**src/rtl/fetch_buffer.sv**
```systemverilog
// rtl/fetch_buffer.sv - instruction fetch engine with prefetch FIFO feeding IF/ID
module fetch_buffer #(
    parameter int          DEPTH    = 4,
    parameter logic [31:0] RESET_PC = 32'h0000_0000,
    parameter logic [31:0] NOP_WORD = 32'h0000_0000
) (
    input  logic                       clk,
    input  logic                       rst,
    output logic                       imem_req,
    output logic [31:0]                imem_addr,
    input  logic                       imem_ack,
    input  logic [31:0]                imem_rdata,
    input  logic                       stall,
    input  logic                       redirect,
    input  logic [31:0]                redirect_pc,
    output logic                       inst_valid,
    output logic [31:0]                inst,
    output logic [31:0]                inst_pc,
    output logic [$clog2(DEPTH):0]     count
);
    localparam int              AW      = $clog2(DEPTH);
    localparam logic [AW:0]     DEPTH_C = DEPTH[AW:0];

    typedef enum logic [1:0] {IDLE, REQ, DROP} state_t;

    state_t          state, state_nxt;
    logic [31:0]     fetch_pc, fetch_pc_nxt;
    logic [31:0]     addr_nxt;
    logic            req_nxt;
    logic [31:0]     target_pc;

    logic [31:0]     fifo_inst [DEPTH];
    logic [31:0]     fifo_pc   [DEPTH];
    logic [AW-1:0]   rd_ptr, wr_ptr;
    logic [AW:0]     cnt, cnt_nxt, cnt_if_ack;
    logic            push, pop, flush;

    assign target_pc  = redirect_pc & ~32'h3;
    assign inst_valid = (cnt != '0);
    assign pop        = inst_valid && !stall && !redirect;
    // Occupancy the FIFO would have if this cycle's ack is pushed; decides whether to keep streaming.
    assign cnt_if_ack = cnt + (AW+1)'(1) - (AW+1)'(pop);
    assign cnt_nxt    = cnt + (AW+1)'(push) - (AW+1)'(pop);

    assign inst    = inst_valid ? fifo_inst[rd_ptr] : NOP_WORD;
    assign inst_pc = inst_valid ? fifo_pc[rd_ptr]   : 32'h0;
    assign count   = cnt;

    always_comb begin
        state_nxt    = state;
        req_nxt      = imem_req;
        addr_nxt     = imem_addr;
        fetch_pc_nxt = fetch_pc;
        push         = 1'b0;
        flush        = 1'b0;
        case (state)
            IDLE: begin
                if (redirect) begin
                    flush        = 1'b1;
                    fetch_pc_nxt = target_pc;
                end else if (cnt != DEPTH_C) begin
                    state_nxt = REQ;
                    req_nxt   = 1'b1;
                    addr_nxt  = fetch_pc;
                end
            end
            REQ: begin
                if (redirect) begin
                    flush        = 1'b1;
                    fetch_pc_nxt = target_pc;
                    if (imem_ack) begin
                        state_nxt = IDLE;
                        req_nxt   = 1'b0;
                    end else begin
                        state_nxt = DROP;
                    end
                end else if (imem_ack) begin
                    push         = 1'b1;
                    fetch_pc_nxt = imem_addr + 32'd4;
                    if (cnt_if_ack < DEPTH_C) begin
                        addr_nxt = imem_addr + 32'd4;
                    end else begin
                        req_nxt   = 1'b0;
                        state_nxt = IDLE;
                    end
                end
            end
            DROP: begin
                // The wrong-path request must still complete; only its data is thrown away.
                if (redirect) fetch_pc_nxt = target_pc;
                if (imem_ack) begin
                    req_nxt   = 1'b0;
                    state_nxt = IDLE;
                end
            end
            default: begin
                state_nxt = IDLE;
                req_nxt   = 1'b0;
            end
        endcase
    end

    always_ff @(posedge clk or negedge rst) begin
        if (!rst) begin
            state     <= IDLE;
            imem_req  <= 1'b0;
            imem_addr <= RESET_PC;
            fetch_pc  <= RESET_PC;
            rd_ptr    <= '0;
            wr_ptr    <= '0;
            cnt       <= '0;
        end else begin
            state     <= state_nxt;
            imem_req  <= req_nxt;
            imem_addr <= addr_nxt;
            fetch_pc  <= fetch_pc_nxt;
            if (flush) begin
                rd_ptr <= '0;
                wr_ptr <= '0;
                cnt    <= '0;
            end else begin
                if (push) wr_ptr <= wr_ptr + AW'(1);
                if (pop)  rd_ptr <= rd_ptr + AW'(1);
                cnt <= cnt_nxt;
            end
        end
    end

    always_ff @(posedge clk) begin
        if (push && !flush) begin
            fifo_inst[wr_ptr] <= imem_rdata;
            fifo_pc[wr_ptr]   <= imem_addr;
        end
    end
endmodule
```
**config.mk**
```make
export PLATFORM = ihp-sg13g2
export DESIGN_NAME = fetch_buffer
export DESIGN_NICKNAME = d
export VERILOG_FILES = /design/src/rtl/fetch_buffer.sv
export SDC_FILE = /design/constraint.sdc
export NUM_CORES = 1
export LEC_CHECK = 0
export BUFFER_PORTS_ARGS = -buffer_cell sg13g2_buf_2
export CORE_MARGIN = 24
export CORE_UTILIZATION = 50
export CTS_CLUSTER_SIZE = 4
export DETAILED_ROUTE_END_ITERATION = 7
export HOLD_SLACK_MARGIN = 0.15
export PLACE_DENSITY = 0.79
export SYNTH_ARGS = -nofsm -noshare
export SYNTH_HDL_FRONTEND = slang
export SYNTH_SLANG_ARGS = --single-unit
```
**constraint.sdc**
```tcl
create_clock -name clk -period 1.6 [get_ports clk]
set_input_delay 0.32 -clock clk [delete_from_list [all_inputs] [get_ports clk]]
set_output_delay 0.32 -clock clk [all_outputs]
set_load 0.02 [all_outputs]
```
# Word level (Yosys, flattened, before mapping)
# Memory sizes are Yosys's and may differ from the RTL's.
# Index checks and enable logic that the tools add are counted.
# totals
regBits	74
ramBits	256
output_inout_bits	101
memories	2
# op_classes
addsub	7
order_cmp	1
n_eq_ne	12
mux	39
n_reduce_logical	18
# memory_table
memory	words	width	rd	rd_ports_with_merged_regs	write_ports	line	text
fifo_inst	4	32	1	0	1	32	logic [31:0] fifo_inst [DEPTH];
fifo_pc	4	32	1	0	1	33	logic [31:0] fifo_pc [DEPTH];
# op_table
op	n
2-to-1 mux 32 bit	10
case mux 32 bit (2 select lines)	2
adder 32 x 3 -> 32 bit (second input constant)	1
2-to-1 mux 2 bit	11
2-to-1 mux 1 bit	13
inequality test 2 bit (second input constant)	6
inequality test 3 bit (second input constant)	3
nonzero test 2 bit	4
case mux 2 bit (3 select lines)	1
AND reduction 6 bit	1
subtractor 3 x 1 -> 3 bit	2
AND reduction 5 bit	1
adder 2 x 1 -> 2 bit (second input constant)	2
AND reduction 4 bit	1
OR reduction 2 bit	2
adder 3 x 1 -> 3 bit	1
adder 3 x 1 -> 3 bit (second input constant)	1
logical AND 1 bit	3
logical NOT 1 bit	3
< comparator 3 bit (second input constant)	1
2-to-1 mux 3 bit	1
case mux 1 bit (3 select lines)	1
AND reduction 3 bit	1
nonzero test 3 bit	1
other kinds (4)	4

# Depth between registers and ports, before layout
# Gate-level depths: netlist of the first run.
# depth
depth_word	9
ltp_mapped	9
ltp_nobuf	5

# Least setup slack after synthesis of the first run
# No wires, ideal clock.
# synth_timing
path_kind	reg2out
from	register rd_ptr[0]
to	output port inst[24]
arrival_time_ps	1037
t_required_ps	1280
setup_slack_ps	243
stages_incl_launch_ff	6
cell_sequence	dfrbpq_1 -> buf_1 -> buf_2 -> buf_2 -> mux4_1 -> and2_1
# synth_via
elab_chain_cells	2
# synth_rtl
item	line	text
start: declaration	34	logic [AW-1:0] rd_ptr, wr_ptr;
start signal: assignment	123	if (pop) rd_ptr <= rd_ptr + AW'(1);
memory (4 x 32 bit)	n/a	
2-to-1 mux 32 bit	45	assign inst = inst_valid ? fifo_inst[rd_ptr] : NOP_WORD;
end: declaration	17	output logic [31:0] inst,
# No other way between the ends.

# Worst setup path in the final report of the first run
# layout_timing
from	register rd_ptr[0]
to	output port inst_pc[17]
# layout_via
elab_chain_cells	2
# layout_rtl
item	line	text
memory (4 x 32 bit)	n/a	
2-to-1 mux 32 bit	46	assign inst_pc = inst_valid ? fifo_pc[rd_ptr] : 32'h0;
end: declaration	18	output logic [31:0] inst_pc,
# No other way between the ends.

==> results.md, run 1 <==
- Routed WL: 65800 um
- YS warnings: 1
- Fin. Hold Viols: 0
- Die W: between 200 and 300 um
- Ant diodes: 0
- Cell internal pwr: 25700 uW
- Kind of end point of the critical path: primary output
- Net Sw Frac: 19.9%
- Worst-path clk slew: ~0.02 ns
- Fraction of layout cells with a size suffix above 1: between 20% and 30%
- Htree depth: 4
- Sw Pwr: 6370 uW
- Mean number of vias per cell: 6.15
- CTS buffer count: 100
- Initial drt markers: 646
- Initial antenna violation count: 0
- Post-synth cell types: 35
- Clock Skew: 0.0215 ns
- # port buffers: 167
- Fill count: 2293
- Status: finished, violations left
- Setup TNS: -0.167 ns
- Clock insertion delay at the later pin of the skew report: slightly above 0.4 ns
- Max Transition Viols Final: 0
- First-pass GRT wire length: 96400 um
- Cells after Synth: 1365
- Proportion of power drawn by combinational gates: 13.8%
- # rows: 63
- Worst Setup Start Kind: register
- DRT antenna net count: 0
- Total clock sinks: 330
- Final net count: roughly 2100
- Starting density of the core: 51.3%
- Layout area overhead: 36.9%
- Part of the cycle the worst path needs: 102%
- Core area: a little under 0.06 mm2
- Pre-Repair DR Iteration Count: 5
- Via count: 12522
- Final worst setup slack: -0.0331 ns
- Die footprint: 0.0853 mm2
- Top_reg_cell synth: dfrbpq_1
- Critical Path Max Stage Delay: 0.26 ns
- Max IR drop VDD: ~26 mV
- Max cap viols: 0
- Residual DRC: 0
- CTS max path bufs: 3
- CTS tree: built
- WL/cell: 32.3 um
- Clock Root Buffer: buf_8
- Setup CP Type: reg -> out
- Seq/Total Area, Yosys: 54.3%
- Critical Path RT: between 1 and 1.5 ns
- Post-Layout Cell Count: 2037
- Io pins: 170
- Clock power frac: a little over two fifths
- Sequential Power Share: 43.4%
- Number of global-route vias before repair: roughly 13000
- Total gr overflow: 0
- Fin crit period: between 1.5 and 2 ns
- Syn avg cell area: 21.8 um2
- Type of the most critical hold path: in -> reg
- CP Buf/Inv Count: 3
- Placed cell count: 1865
- Final setup viols: 12
- Crit path max fanout: 6
- Critical path, cell by cell: buf_16 > buf_16 > mux4_1 > and2_1 > buf_8
- Hold slack: 0.183 ns
- Leak pwr: 1.51 uW
- Failing checks: max-fanout violations, negative setup slack
- RSZ-0062 raised after global routing: true
- CP top delay family: buffers and inverters
- Die span in y: between 200 and 300 um
- Gpl congestion: 0.547
- Multi-input logic area: 0.0119 mm2
- Rel. slew slack: a little under 90%
- Critical Path Most Common Cell: buf_16
- Total Power: approximately 32000 uW
- Largest net degree at the start of global routing: 17
- Pins over their fanout limit: 1
- Max Freq: 612 MHz
- Slowest-stage cell, CP: mux4_1
- Hpwl dp: 46200 um
- Tapcell count: 0
- Synthesized area: ~0.03 mm2
- GRT Overall Usage: roughly 9.7%
- Final core occ: 70.2%
- Storage element area: roughly 0.016 mm2
- Least-Margin Pin Slew: 0.305 ns
- Synth Register Bits: 330
- Pwr dens: roughly 790 mW/mm2
- CP arrival: 1.31 ns
metrics by stage:
step,area (um2),worst slack (ns)
2_1_floorplan,31600,0.243
3_3_place_gp,33700,0.0342
3_5_place_dp,33700,-0.0198
4_1_cts,39900,-0.0643
5_1_grt,40800,-0.112
6_report,40800,-0.0331
layout by cell type (no fill, tap or decap), types with 19 or more instances in the layout:
cell type | synthesis | layout
nand3_1 | 35 | 35
nor2_1 | 27 | 26
dfrbpq_1 | 330 | 325
a21o_1 | 19 | 19
and2_1 | 74 | 54
a21oi_1 | 31 | 31
buf_8 | 15 | 63
mux2_1 | 216 | 216
nand2_1 | 99 | 99
nand4_1 | 28 | 28
buf_2 | 35 | 166
tiehi | 1 | 256
inv_1 | 27 | 27
mux4_1 | 64 | 64
buf_1 | 73 | 135
dlygate4sd3_1 | 0 | 47
and2_2 | 0 | 20
o21ai_1 | 144 | 144
a22oi_1 | 25 | 25
buf_4 | 25 | 34
buf_16 | 0 | 119
flip-flops by register name, indices dropped and copies added (netlist names):
| register | cells |
|---|---|
| fifo_inst | 128 |
| rd_ptr | 2 |
| fetch_pc | 32 |
| count | 3 |
| imem_addr | 32 |
| imem_req | 1 |
| wr_ptr | 2 |
| fifo_pc | 128 |
| state | 2 |
power by group through the flow:
stage	clock [uW]	sequential, uW	combinational [uW]
after global routing	14100	14000	4800
after floorplan	0	13800	2720
after global placement	0	13900	3850
final	13700	13900	4440
after detailed placement	0	13900	3960
after CTS	13700	13900	4150
path summary, 6_finish.rpt:
| check | from | to | slack (ns) | cells after the start |
|---|---|---|---|---|
| setup / recovery | rd_ptr[0]$_DFFE_PN0P_ | inst_pc[17] | -0.03 | 5 |
| hold / removal | redirect_pc[31] | fetch_pc[31]$_DFFE_PN0P_ | 0.18 | 4 |
| setup reg to reg | imem_addr[16]$_DFFE_PN0P_ | imem_addr[28]$_DFFE_PN0P_ | 0.07 | 7 |
| hold reg to reg | fifo_pc[3][4]$_DFFE_PP_ | fifo_pc[3][4]$_DFFE_PP_ | 0.28 | 2 |
| max in group asynchronous | rst | imem_addr[25]$_DFFE_PN0P_ | 0.61 | 4 |
| min in group asynchronous | rst | fetch_pc[5]$_DFFE_PN0P_ | 0.54 | 2 |
final cells by class:
type                    instances  area share, %
inverters                      27          0.361
clock buffers                 113           12.5
flip-flops and latches        330           39.7
clock inverters                 1         0.0178
repair buffers                451           13.6
tie cells                     256           4.56
multi-input cells             859           29.3
per-layer routing:
layer	wire length, um	global-route usage (%)	vias up
Metal4	2590	0.357	10
Metal5	41	0	-
Metal2	35500	24.0	5842
Metal3	27600	15.2	373
Metal1	-	-	6297
cell usage after synthesis (2+ instances only):
cell type	number	area (um2)
dfrbpq_1	330	16200
mux2_1	216	3920
o21ai_1	144	1310
nand2_1	99	719
and2_1	74	671
buf_1	73	530
mux4_1	64	2440
buf_2	35	318
nand3_1	35	318
a21oi_1	31	281
nand4_1	28	305
inv_1	27	147
nor2_1	27	196
a22oi_1	25	271
buf_4	25	363
a21o_1	19	241
xnor2_1	17	247
buf_8	15	354
and3_1	13	165
nand2b_1	12	109
and4_1	10	145
nor3_1	9	81.6
xor2_1	8	116
nand3b_1	5	63.5
or4_1	5	72.6
a221oi_1	3	43.5
nor2b_1	3	27.2
nor4_1	3	32.7
or3_1	3	38.1
or2_1	2	18.1
timing repair:
| item | CTS | global route |
|---|---|---|
| endpoints found under the hold margin | 146 | 0 |
| gates resized for setup | 46 | 71 |
| hold buffers | 47 | 0 |
| setup endpoints to repair | 63 | 119 |
| setup buffers | 4 | 7 |
| pin swaps | 2 | 26 |
cells by family (layout without fill, tap and decap cells):
group	Yosys count	in the layout	synth area share, %
AND/OR/NAND/NOR	332	332	10.2
flip-flops	330	330	54.3
multiplexers	280	280	21.4
AO/OA/AOI/OAI	222	222	7.20
buffers and inverters	175	592	5.75
XOR/XNOR	25	25	1.22
other	1	256	0.0244
tightest hold or removal path: stages:
cell and delay, ns:
buf_2 0.06, and3_1 0.07, a21oi_1 0.04, o21ai_1 0.04
No activity file was read; power rests on OpenSTA's default activity.
==> run 2: changes to the inputs <==
--- a/config.mk
+++ b/config.mk
@@ -12,6 +12,7 @@
 export DETAILED_ROUTE_END_ITERATION = 7
 export HOLD_SLACK_MARGIN = 0.15
 export PLACE_DENSITY = 0.79
+export SKIP_CTS_REPAIR_TIMING = 1
 export SYNTH_ARGS = -nofsm -noshare
 export SYNTH_HDL_FRONTEND = slang
 export SYNTH_SLANG_ARGS = --single-unit
==> run 2 against run 1 <==
The flow still finishes with violations (max-fanout violations, negative setup slack). Flip-flop and latch count did not move. Largest power group unchanged. Combinational power about the same. Clock skew fell by 0.0043 ns. Final cell count shrank 0.15%. Register-to-register slack lost 0.02 ns. Sequential share of layout area about the same.
==> results.md, run 2 (synthesized netlist as in run 1, its figures left out) <==
- Ant diodes: 0 (unchanged)
- Critical path, cell by cell: buf_16 > buf_16 > mux4_1 > and2_1 > buf_8 (unchanged)
- Die span in y: 292 um (unchanged)
- Critical Path RT: 1.28 ns (about the same)
- Top Registers: fifo_inst (128), fifo_pc (128) (unchanged)
- Least-Margin Pin Slew: 0.304 ns (was 0.305 ns)
- # port buffers: 167 (unchanged)
- # rows: 63 (unchanged)
- Largest net degree at the start of global routing: 17 (unchanged)
- Fill count: 2280 (was 2293)
- First-pass GRT wire length: 93600 um (was 96400 um)
- Final setup viols: 14 (was 12)
- Most frequent cells in the layout: dfrbpq_1 (325), tiehi (256), mux2_1 (216) (unchanged)
- Part of the cycle the worst path needs: 104% (was 102%)
- Critical Path Max Stage Delay: 0.25 ns (was 0.26 ns)
- Final net count: 2091 (was 2094)
- Most common cell after layout, fill and taps aside: dfrbpq_1 (unchanged)
- Metal3 Routed Length: 27900 um (was 27600 um)
- Leak pwr: 1.51 uW (about the same)
- Critical Path Most Common Cell: buf_16 (unchanged)
- Placed cell count: 1865 (unchanged)
- Die footprint: 0.0853 mm2 (unchanged)
- Hold slack: 0.178 ns (was 0.183 ns)
- Pre-Repair DR Iteration Count: 5 (unchanged)
- Final worst setup slack: -0.0652 ns (was -0.0331 ns)
- Kind of end point of the critical path: primary output (unchanged)
- Initial antenna violation count: 0 (unchanged)
- Number of global-route vias before repair: 12727 (was 13004)
- Type of the most critical hold path: in -> reg (unchanged)
- Routed WL: 65400 um (was 65800 um)
- Worst Setup Start Kind: register (unchanged)
- Pins over their fanout limit: 1 (unchanged)
- RSZ-0062 raised after global routing: true (unchanged)
- CTS max path bufs: 3 (unchanged)
- Setup CP Type: reg -> out (unchanged)
- Total clock sinks: 330 (unchanged)
- WL/cell: 32.1 um (was 32.3 um)
- GRT Overall Usage: 9.36% (was 9.66%)
- Die W: 292 um (unchanged)
- Max cap viols: 0 (unchanged)
- Clock Root Buffer: buf_8 (unchanged)
- Starting density of the core: 51.3% (unchanged)
- Crit path max fanout: 8 (was 6)
- Status: finished, violations left (unchanged)
- Fin crit period: 1.67 ns (was 1.63 ns)
- Max IR drop VDD: 20.0 mV (was 26.3 mV)
- Hold path cells: 4 (unchanged)
- WHS Endpoint: fetch_pc[12]$_DFFE_PN0P_ (was fetch_pc[31]$_DFFE_PN0P_)
- Fin. Hold Viols: 0 (unchanged)
- Residual DRC: 0 (unchanged)
- Final core occ: 70.2% (about the same)
- Slowest-stage cell, CP: dfrbpq_2 (was mux4_1)
- Failing checks: max-fanout violations, negative setup slack (unchanged)
- Total gr overflow: 0 (unchanged)
- CTS tree: built (unchanged)
- Hpwl dp: 46200 um (unchanged)
- DRT antenna net count: 0 (unchanged)
- Initial drt markers: 734 (was 646)
- Metal4 wire length: 1980 um (was 2590 um)
- Mean number of vias per cell: 6.11 (was 6.15)
- Finished layout cell area: 0.0407 mm2 (was 0.0408 mm2)
- Worst R2R Start: imem_addr[16]$_DFFE_PN0P_ (unchanged)
- Hold path startpoint: redirect_pc[12] (was redirect_pc[31])
- Clock insertion delay at the later pin of the skew report: 0.41 ns (about the same)
- Fraction of layout cells with a size suffix above 1: 19.9% (was 20.4%)
- Flop-to-flop setup slack: 0.05 ns (was 0.07 ns)
- CP arrival: 1.35 ns (was 1.31 ns)
- CTS buffer count: 100 (unchanged)
- Worst-path clk slew: 0.02 ns (about the same)
- Rel. slew slack: 87.9% (was 87.8%)
- DP Area: 0.0337 mm2 (unchanged)
- Io pins: 170 (unchanged)
- Via count: 12437 (was 12522)
- Post-Layout Cell Count: 2034 (was 2037)
- Gpl congestion: 0.547 (unchanged)
- Wire length on Metal2: 35500 um (about the same)
- Max Transition Viols Final: 0 (unchanged)
- Layout area overhead: 36.8% (was 36.9%)
- Max Freq: 601 MHz (was 612 MHz)
- Tapcell count: 0 (unchanged)
- Reg2Reg Depth: 7 (unchanged)
- Pwr dens: 787 mW/mm2 (about the same)
- Clock Skew: 0.0172 ns (was 0.0215 ns)
- Core area: 0.0581 mm2 (unchanged)
- Htree depth: 4 (unchanged)
- FF-to-FF End: imem_addr[28]$_DFFE_PN0P_ (unchanged)
## run 2: changes by cell type in the layout (fill, tap and decap cells not counted)
cell / delta
and2_1: +7
and2_2: -7
buf_8: -6
buf_16: +4
buf_4: -4
buf_2: +3
buf_1: +2
dlygate4sd3_1: -2
## run 2: metal layers
metal   part of all wire, %  global-route usage, %
Metal4                  3.0                  0.141
Metal2                   54                   23.1
Metal5                0.011                      0
Metal3                   43                   15.0
## run 2: worst max-delay path by stage
stage	from	end	slack (ns)	depth (start not counted)
finish	rd_ptr[0]$_DFFE_PN0P_	inst[21]	-0.07	5
CTS	rd_ptr[0]$_DFFE_PN0P_	inst[13]	-0.25	5
global placement	redirect	fifo_pc[0][10]$_DFFE_PP_	0.03	6
floorplan	rd_ptr[0]$_DFFE_PN0P_	inst[24]	0.24	5
detailed placement	redirect	fifo_pc[0][14]$_DFFE_PP_	-0.02	6
global route	rd_ptr[0]$_DFFE_PN0P_	inst_pc[13]	-0.14	5
## run 2: cell type report
type / count / area (um2) / share of cell area [%]
tie cells: 256 / 1860 / 4.56
flip-flops and latches: 330 / 16200 / 39.7
clock inverters: 1 / 7.26 / 0.0178
repair buffers: 448 / 5520 / 13.5
clock buffers: 113 / 5100 / 12.5
inverters: 27 / 147 / 0.361
multi-input cells: 859 / 11900 / 29.3
## run 2: power breakdown
part / internal [uW] / switching (uW)
Combinational: 2280 / 2130
Clock: 10200 / 3580
Sequential: 13200 / 668
## run 2: worst max-delay path: cells and delay by family, from the launching register on
| kind | cells | cell delay [ns] |
|---|---|---|
| buffers and inverters | 3 | 0.31 |
| DFF | 1 | 0.25 |
| muxes | 1 | 0.24 |
| and+or+nand+nor | 1 | 0.14 |
## run 2: per-stage QoR
stage / setup WS (ns) / total power [uW] / setup TNS, ns
after detailed placement: -0.0198 / 17900 / -0.117
after global routing: -0.143 / 32900 / -5.15
after floorplan: 0.243 / 16500 / 0
after global placement: 0.0342 / 17700 / 0
after CTS: -0.249 / 31600 / -9.28
final: -0.0652 / 32000 / -0.332
==> run 3: changes to the inputs <==
--- a/config.mk
+++ b/config.mk
@@ -5,6 +5,7 @@
 export SDC_FILE = /design/constraint.sdc
 export NUM_CORES = 1
 export LEC_CHECK = 0
+export ABC_AREA = 1
 export BUFFER_PORTS_ARGS = -buffer_cell sg13g2_buf_2
 export CORE_MARGIN = 24
 export CORE_UTILIZATION = 50
==> run 3 against run 2 <==
Via count is 30% higher. Sequential share of layout area is 2.4 points lower. Core utilization is 5.5 points higher. Cell area is 6.4% higher. Die area is 2.2% lower. Combinational power grew to 3.0 times the previous value. First-iteration DRC count is 82% higher. Wire length is 15% higher. Critical path type is now reg -> reg. The flow still finishes with violations (max-fanout violations, negative setup slack). Synthesized area is 2.6% lower. Clock skew is 0.0047 ns lower. Sequential power is 14% higher.
==> results.md, run 3 <==
- CTS buffer count: 100 (unchanged)
- Gpl congestion: 0.540 (was 0.547)
- Ant diodes: 0 (unchanged)
- Total clock sinks: 330 (unchanged)
- Cell taking the most area after synthesis: dfrbpq_1 (unchanged)
- GRT Overall Usage: 9.90% (was 9.36%)
- First-pass GRT wire length: 101000 um (was 93600 um)
- Leak pwr: 1.35 uW (was 1.51 uW)
- Die footprint: 0.0834 mm2 (was 0.0853 mm2)
- Net Sw Frac: 27.0% (was 19.9%)
- Io pins: 170 (unchanged)
- Largest family of logic cells by synthesized area: compound AO/OA/AOI/OAI gates (was multiplexers)
- Simple-gate share of the synthesized area: 17.2% (was 10.2%)
- Routed WL: 75500 um (was 65400 um)
- Type of the most critical hold path: in -> reg (unchanged)
- # rows: 63 (unchanged)
- Crit path max fanout: 8 (unchanged)
- Clock Root Buffer: buf_8 (unchanged)
- CTS max path bufs: 3 (unchanged)
- Max Freq: 471 MHz (was 601 MHz)
- Cell internal pwr: 31300 uW (was 25700 uW)
- Post-Layout Cell Count: 2660 (was 2034)
- Hpwl dp: 46800 um (was 46200 um)
- Initial antenna violation count: 0 (unchanged)
- Most frequent cells after synthesis: o21ai_1 (375), nand2_1 (337), dfrbpq_1 (330) (was dfrbpq_1 (330), mux2_1 (216), o21ai_1 (144))
- Largest net degree at the start of global routing: 17 (unchanged)
- Xor-xnor portion of the synthesized cell area: 0.901% (was 1.22%)
- Most common cell after layout, fill and taps aside: o21ai_1 (was dfrbpq_1)
- Die span in y: 289 um (was 292 um)
- Final net count: 2705 (was 2091)
- Multiplexer share of the synthesized area: 0% (was 21.4%)
- Top Registers: fifo_inst (128), fifo_pc (128) (unchanged)
- Proportion of power drawn by combinational gates: 30.8% (was 13.8%)
- CTS tree: built (unchanged)
- Clock power frac: 32.4% (was 42.9%)
- Rel. slew slack: 87.3% (was 87.9%)
- Synthesized-area fraction occupied by ao, oa, aoi and oai cells: 18.8% (was 7.20%)
- RSZ-0062 raised after global routing: true (unchanged)
- Placed cell count: 2466 (was 1865)
- Least-Margin Pin Slew: 0.319 ns (was 0.304 ns)
- Top-count cell post-synth: o21ai_1 (was dfrbpq_1)
- Core area: 0.0573 mm2 (was 0.0581 mm2)
- Layout area overhead: 49.4% (was 36.8%)
- YS warnings: 1 (unchanged)
- Most frequent cells in the layout: o21ai_1 (375), nand2_1 (330), dfrbpq_1 (322) (was dfrbpq_1 (325), tiehi (256), mux2_1 (216))
- Via count: 16118 (was 12437)
- Sw Pwr: 11600 uW (was 6380 uW)
- Fin crit period: 2.12 ns (was 1.67 ns)
- Starting density of the core: 50.6% (was 51.3%)
- Failing checks: max-fanout violations, negative setup slack (unchanged)
- Max IR drop VDD: 23.1 mV (was 20.0 mV)
- Cells after Synth: 1889 (was 1365)
- Tapcell count: 0 (unchanged)
- Worst-path clk slew: 0.02 ns (about the same)
- Setup CP Type: reg -> reg (was reg -> out)
- Synth top area share: 55.8% (was 54.3%)
- Worst Setup Start Kind: register (unchanged)
- Post-synth cell types: 27 (was 35)
- Largest cells by area after synthesis: dfrbpq_1 (56%), o21ai_1 (12%), nand2_1 (8.4%), a21oi_1 (6.0%), nand2b_1 (4.0%) (was dfrbpq_1 (54%), mux2_1 (13%), mux4_1 (8.2%), o21ai_1 (4.4%), nand2_1 (2.4%))
- Residual DRC: 0 (unchanged)
- DRT antenna net count: 0 (unchanged)
- Status: finished, violations left (unchanged)
- Part of the cycle the worst path needs: 133% (was 104%)
- Number of global-route vias before repair: 14986 (was 12727)
- Fin. Hold Viols: 0 (unchanged)
- Kind of end point of the critical path: register (was primary output)
- Pins over their fanout limit: 1 (unchanged)
- Mean number of vias per cell: 6.06 (was 6.11)
- Initial drt markers: 1337 (was 734)
- Final setup viols: 94 (was 14)
- Clock insertion delay at the later pin of the skew report: 0.41 ns (about the same)
- Setup TNS: -15.66 ns (was -0.332 ns)
- Top_reg_cell synth: dfrbpq_1 (unchanged)
- # port buffers: 167 (unchanged)
- Max Transition Viols Final: 0 (unchanged)
- Syn avg cell area: 15.3 um2 (was 21.8 um2)
- Critical Path RT: 1.87 ns (was 1.28 ns)
- Total gr overflow: 0 (unchanged)
- Sequential Power Share: 36.8% (was 43.4%)
- Synthesized area: 0.0290 mm2 (was 0.0298 mm2)
- Pwr dens: 991 mW/mm2 (was 787 mW/mm2)
- Fraction of layout cells with a size suffix above 1: 22.6% (was 19.9%)
- CP arrival: 2.40 ns (was 1.35 ns)
- Pre-Repair DR Iteration Count: 5 (unchanged)
- Seq/Total Area, Yosys: 55.8% (was 54.3%)
- Htree depth: 4 (unchanged)
- Synth Register Bits: 330 (unchanged)
- Max cap viols: 0 (unchanged)
- Final worst setup slack: -0.523 ns (was -0.0652 ns)
- WL/cell: 28.4 um (was 32.1 um)
- Die W: 289 um (was 292 um)
- Clock Skew: 0.0125 ns (was 0.0172 ns)
-- run 3: changes by cell type in the layout (fill, tap and decap cells not counted), moves of 31 or more --
| cell | before | now |
|---|---|---|
| nand2b_1 | 12 | 128 |
| nand2_1 | 99 | 330 |
| o21ai_1 | 144 | 375 |
| and2_1 | 61 | 3 |
| mux2_1 | 216 | 0 |
| a21oi_2 | 0 | 94 |
| inv_1 | 27 | 183 |
| mux4_1 | 64 | 0 |
| buf_8 | 57 | 88 |
| nand3_1 | 35 | 87 |
| a21oi_1 | 31 | 97 |
-- run 3: area by class of cell --
type                    count  area (um2)
multi-input cells        1229       11300
tie cells                 256        1860
flip-flops and latches    330       16200
clock buffers             125        5190
fillers                  2068       13900
inverters                 191        1070
clock inverters             1        7.26
repair buffers            528        7720
-- run 3: cell families (layout without fill, tap and decap cells) --
group | after synthesis | after routing
and+or+nand+nor | 616 | 616
AOI/OAI and AO/OA | 595 | 595
DFF | 330 | 330
buffers and inverters | 329 | 845
xor gates and xnor gates | 18 | 18
other | 1 | 256
-- run 3: critical path, stage by stage (launching register included) --
cell      delay, ns
dfrbpq_2       0.18
nand2_2        0.07
nor3_2         0.09
nand4_1        0.16
nor3_2         0.13
nand4_1        0.21
nor3_2         0.13
nand4_1        0.13
buf_2          0.12
nor3_2         0.09
nand4_1        0.15
nor3_2         0.13
buf_8          0.12
xnor2_1        0.12
nor2_1         0.07
o21ai_1        0.09
-- run 3: power groups by stage --
stage	clock network (uW)	registers (uW)	logic [uW]
final	13900	15800	13200
after global routing	14300	16000	14200
after CTS	13800	15700	9500
after detailed placement	0	15800	9310
after global placement	0	15700	9010
after floorplan	0	15700	5550
-- run 3: final timing paths --
check,depth (start not counted),slack (ns),from,to
max,15,-0.52,imem_addr[3]$_DFFE_PN0P_,fetch_pc[27]$_DFFE_PN0P_
min,3,0.17,redirect_pc[19],fetch_pc[19]$_DFFE_PN0P_
max reg2reg,15,-0.52,imem_addr[3]$_DFFE_PN0P_,fetch_pc[27]$_DFFE_PN0P_
min reg2reg,2,0.29,fifo_inst[0][23]$_DFFE_PP_,fifo_inst[0][23]$_DFFE_PP_
max in group asynchronous,3,0.90,rst,count[2]$_DFF_PN0_
min in group asynchronous,2,0.31,rst,fetch_pc[14]$_DFFE_PN0P_
-- run 3: routing by layer --
layer	GRT usage (%)	routed length, um	vias up
Metal3	15.7	30700	815
Metal2	24.6	39300	7539
Metal4	0.250	5450	9
Metal5	0	46	-
Metal1	-	-	7755
-- run 3: stage by stage --
step | hold slack (ns) | setup WS (ns) | instance area (um2) | total power (uW) | utilization (%)
3_5_place_dp | 0.278 | -0.454 | 34200 | 25100 | 59.7
4_1_cts | 0.0661 | -0.516 | 39400 | 39100 | 68.7
6_report | 0.166 | -0.523 | 43300 | 42900 | 75.7
2_1_floorplan | 0.266 | -0.715 | 30900 | 21300 | -
5_1_grt | 0.117 | -0.677 | 43300 | 44600 | 75.7
3_3_place_gp | 0.274 | -0.374 | 34200 | 24700 | 59.7
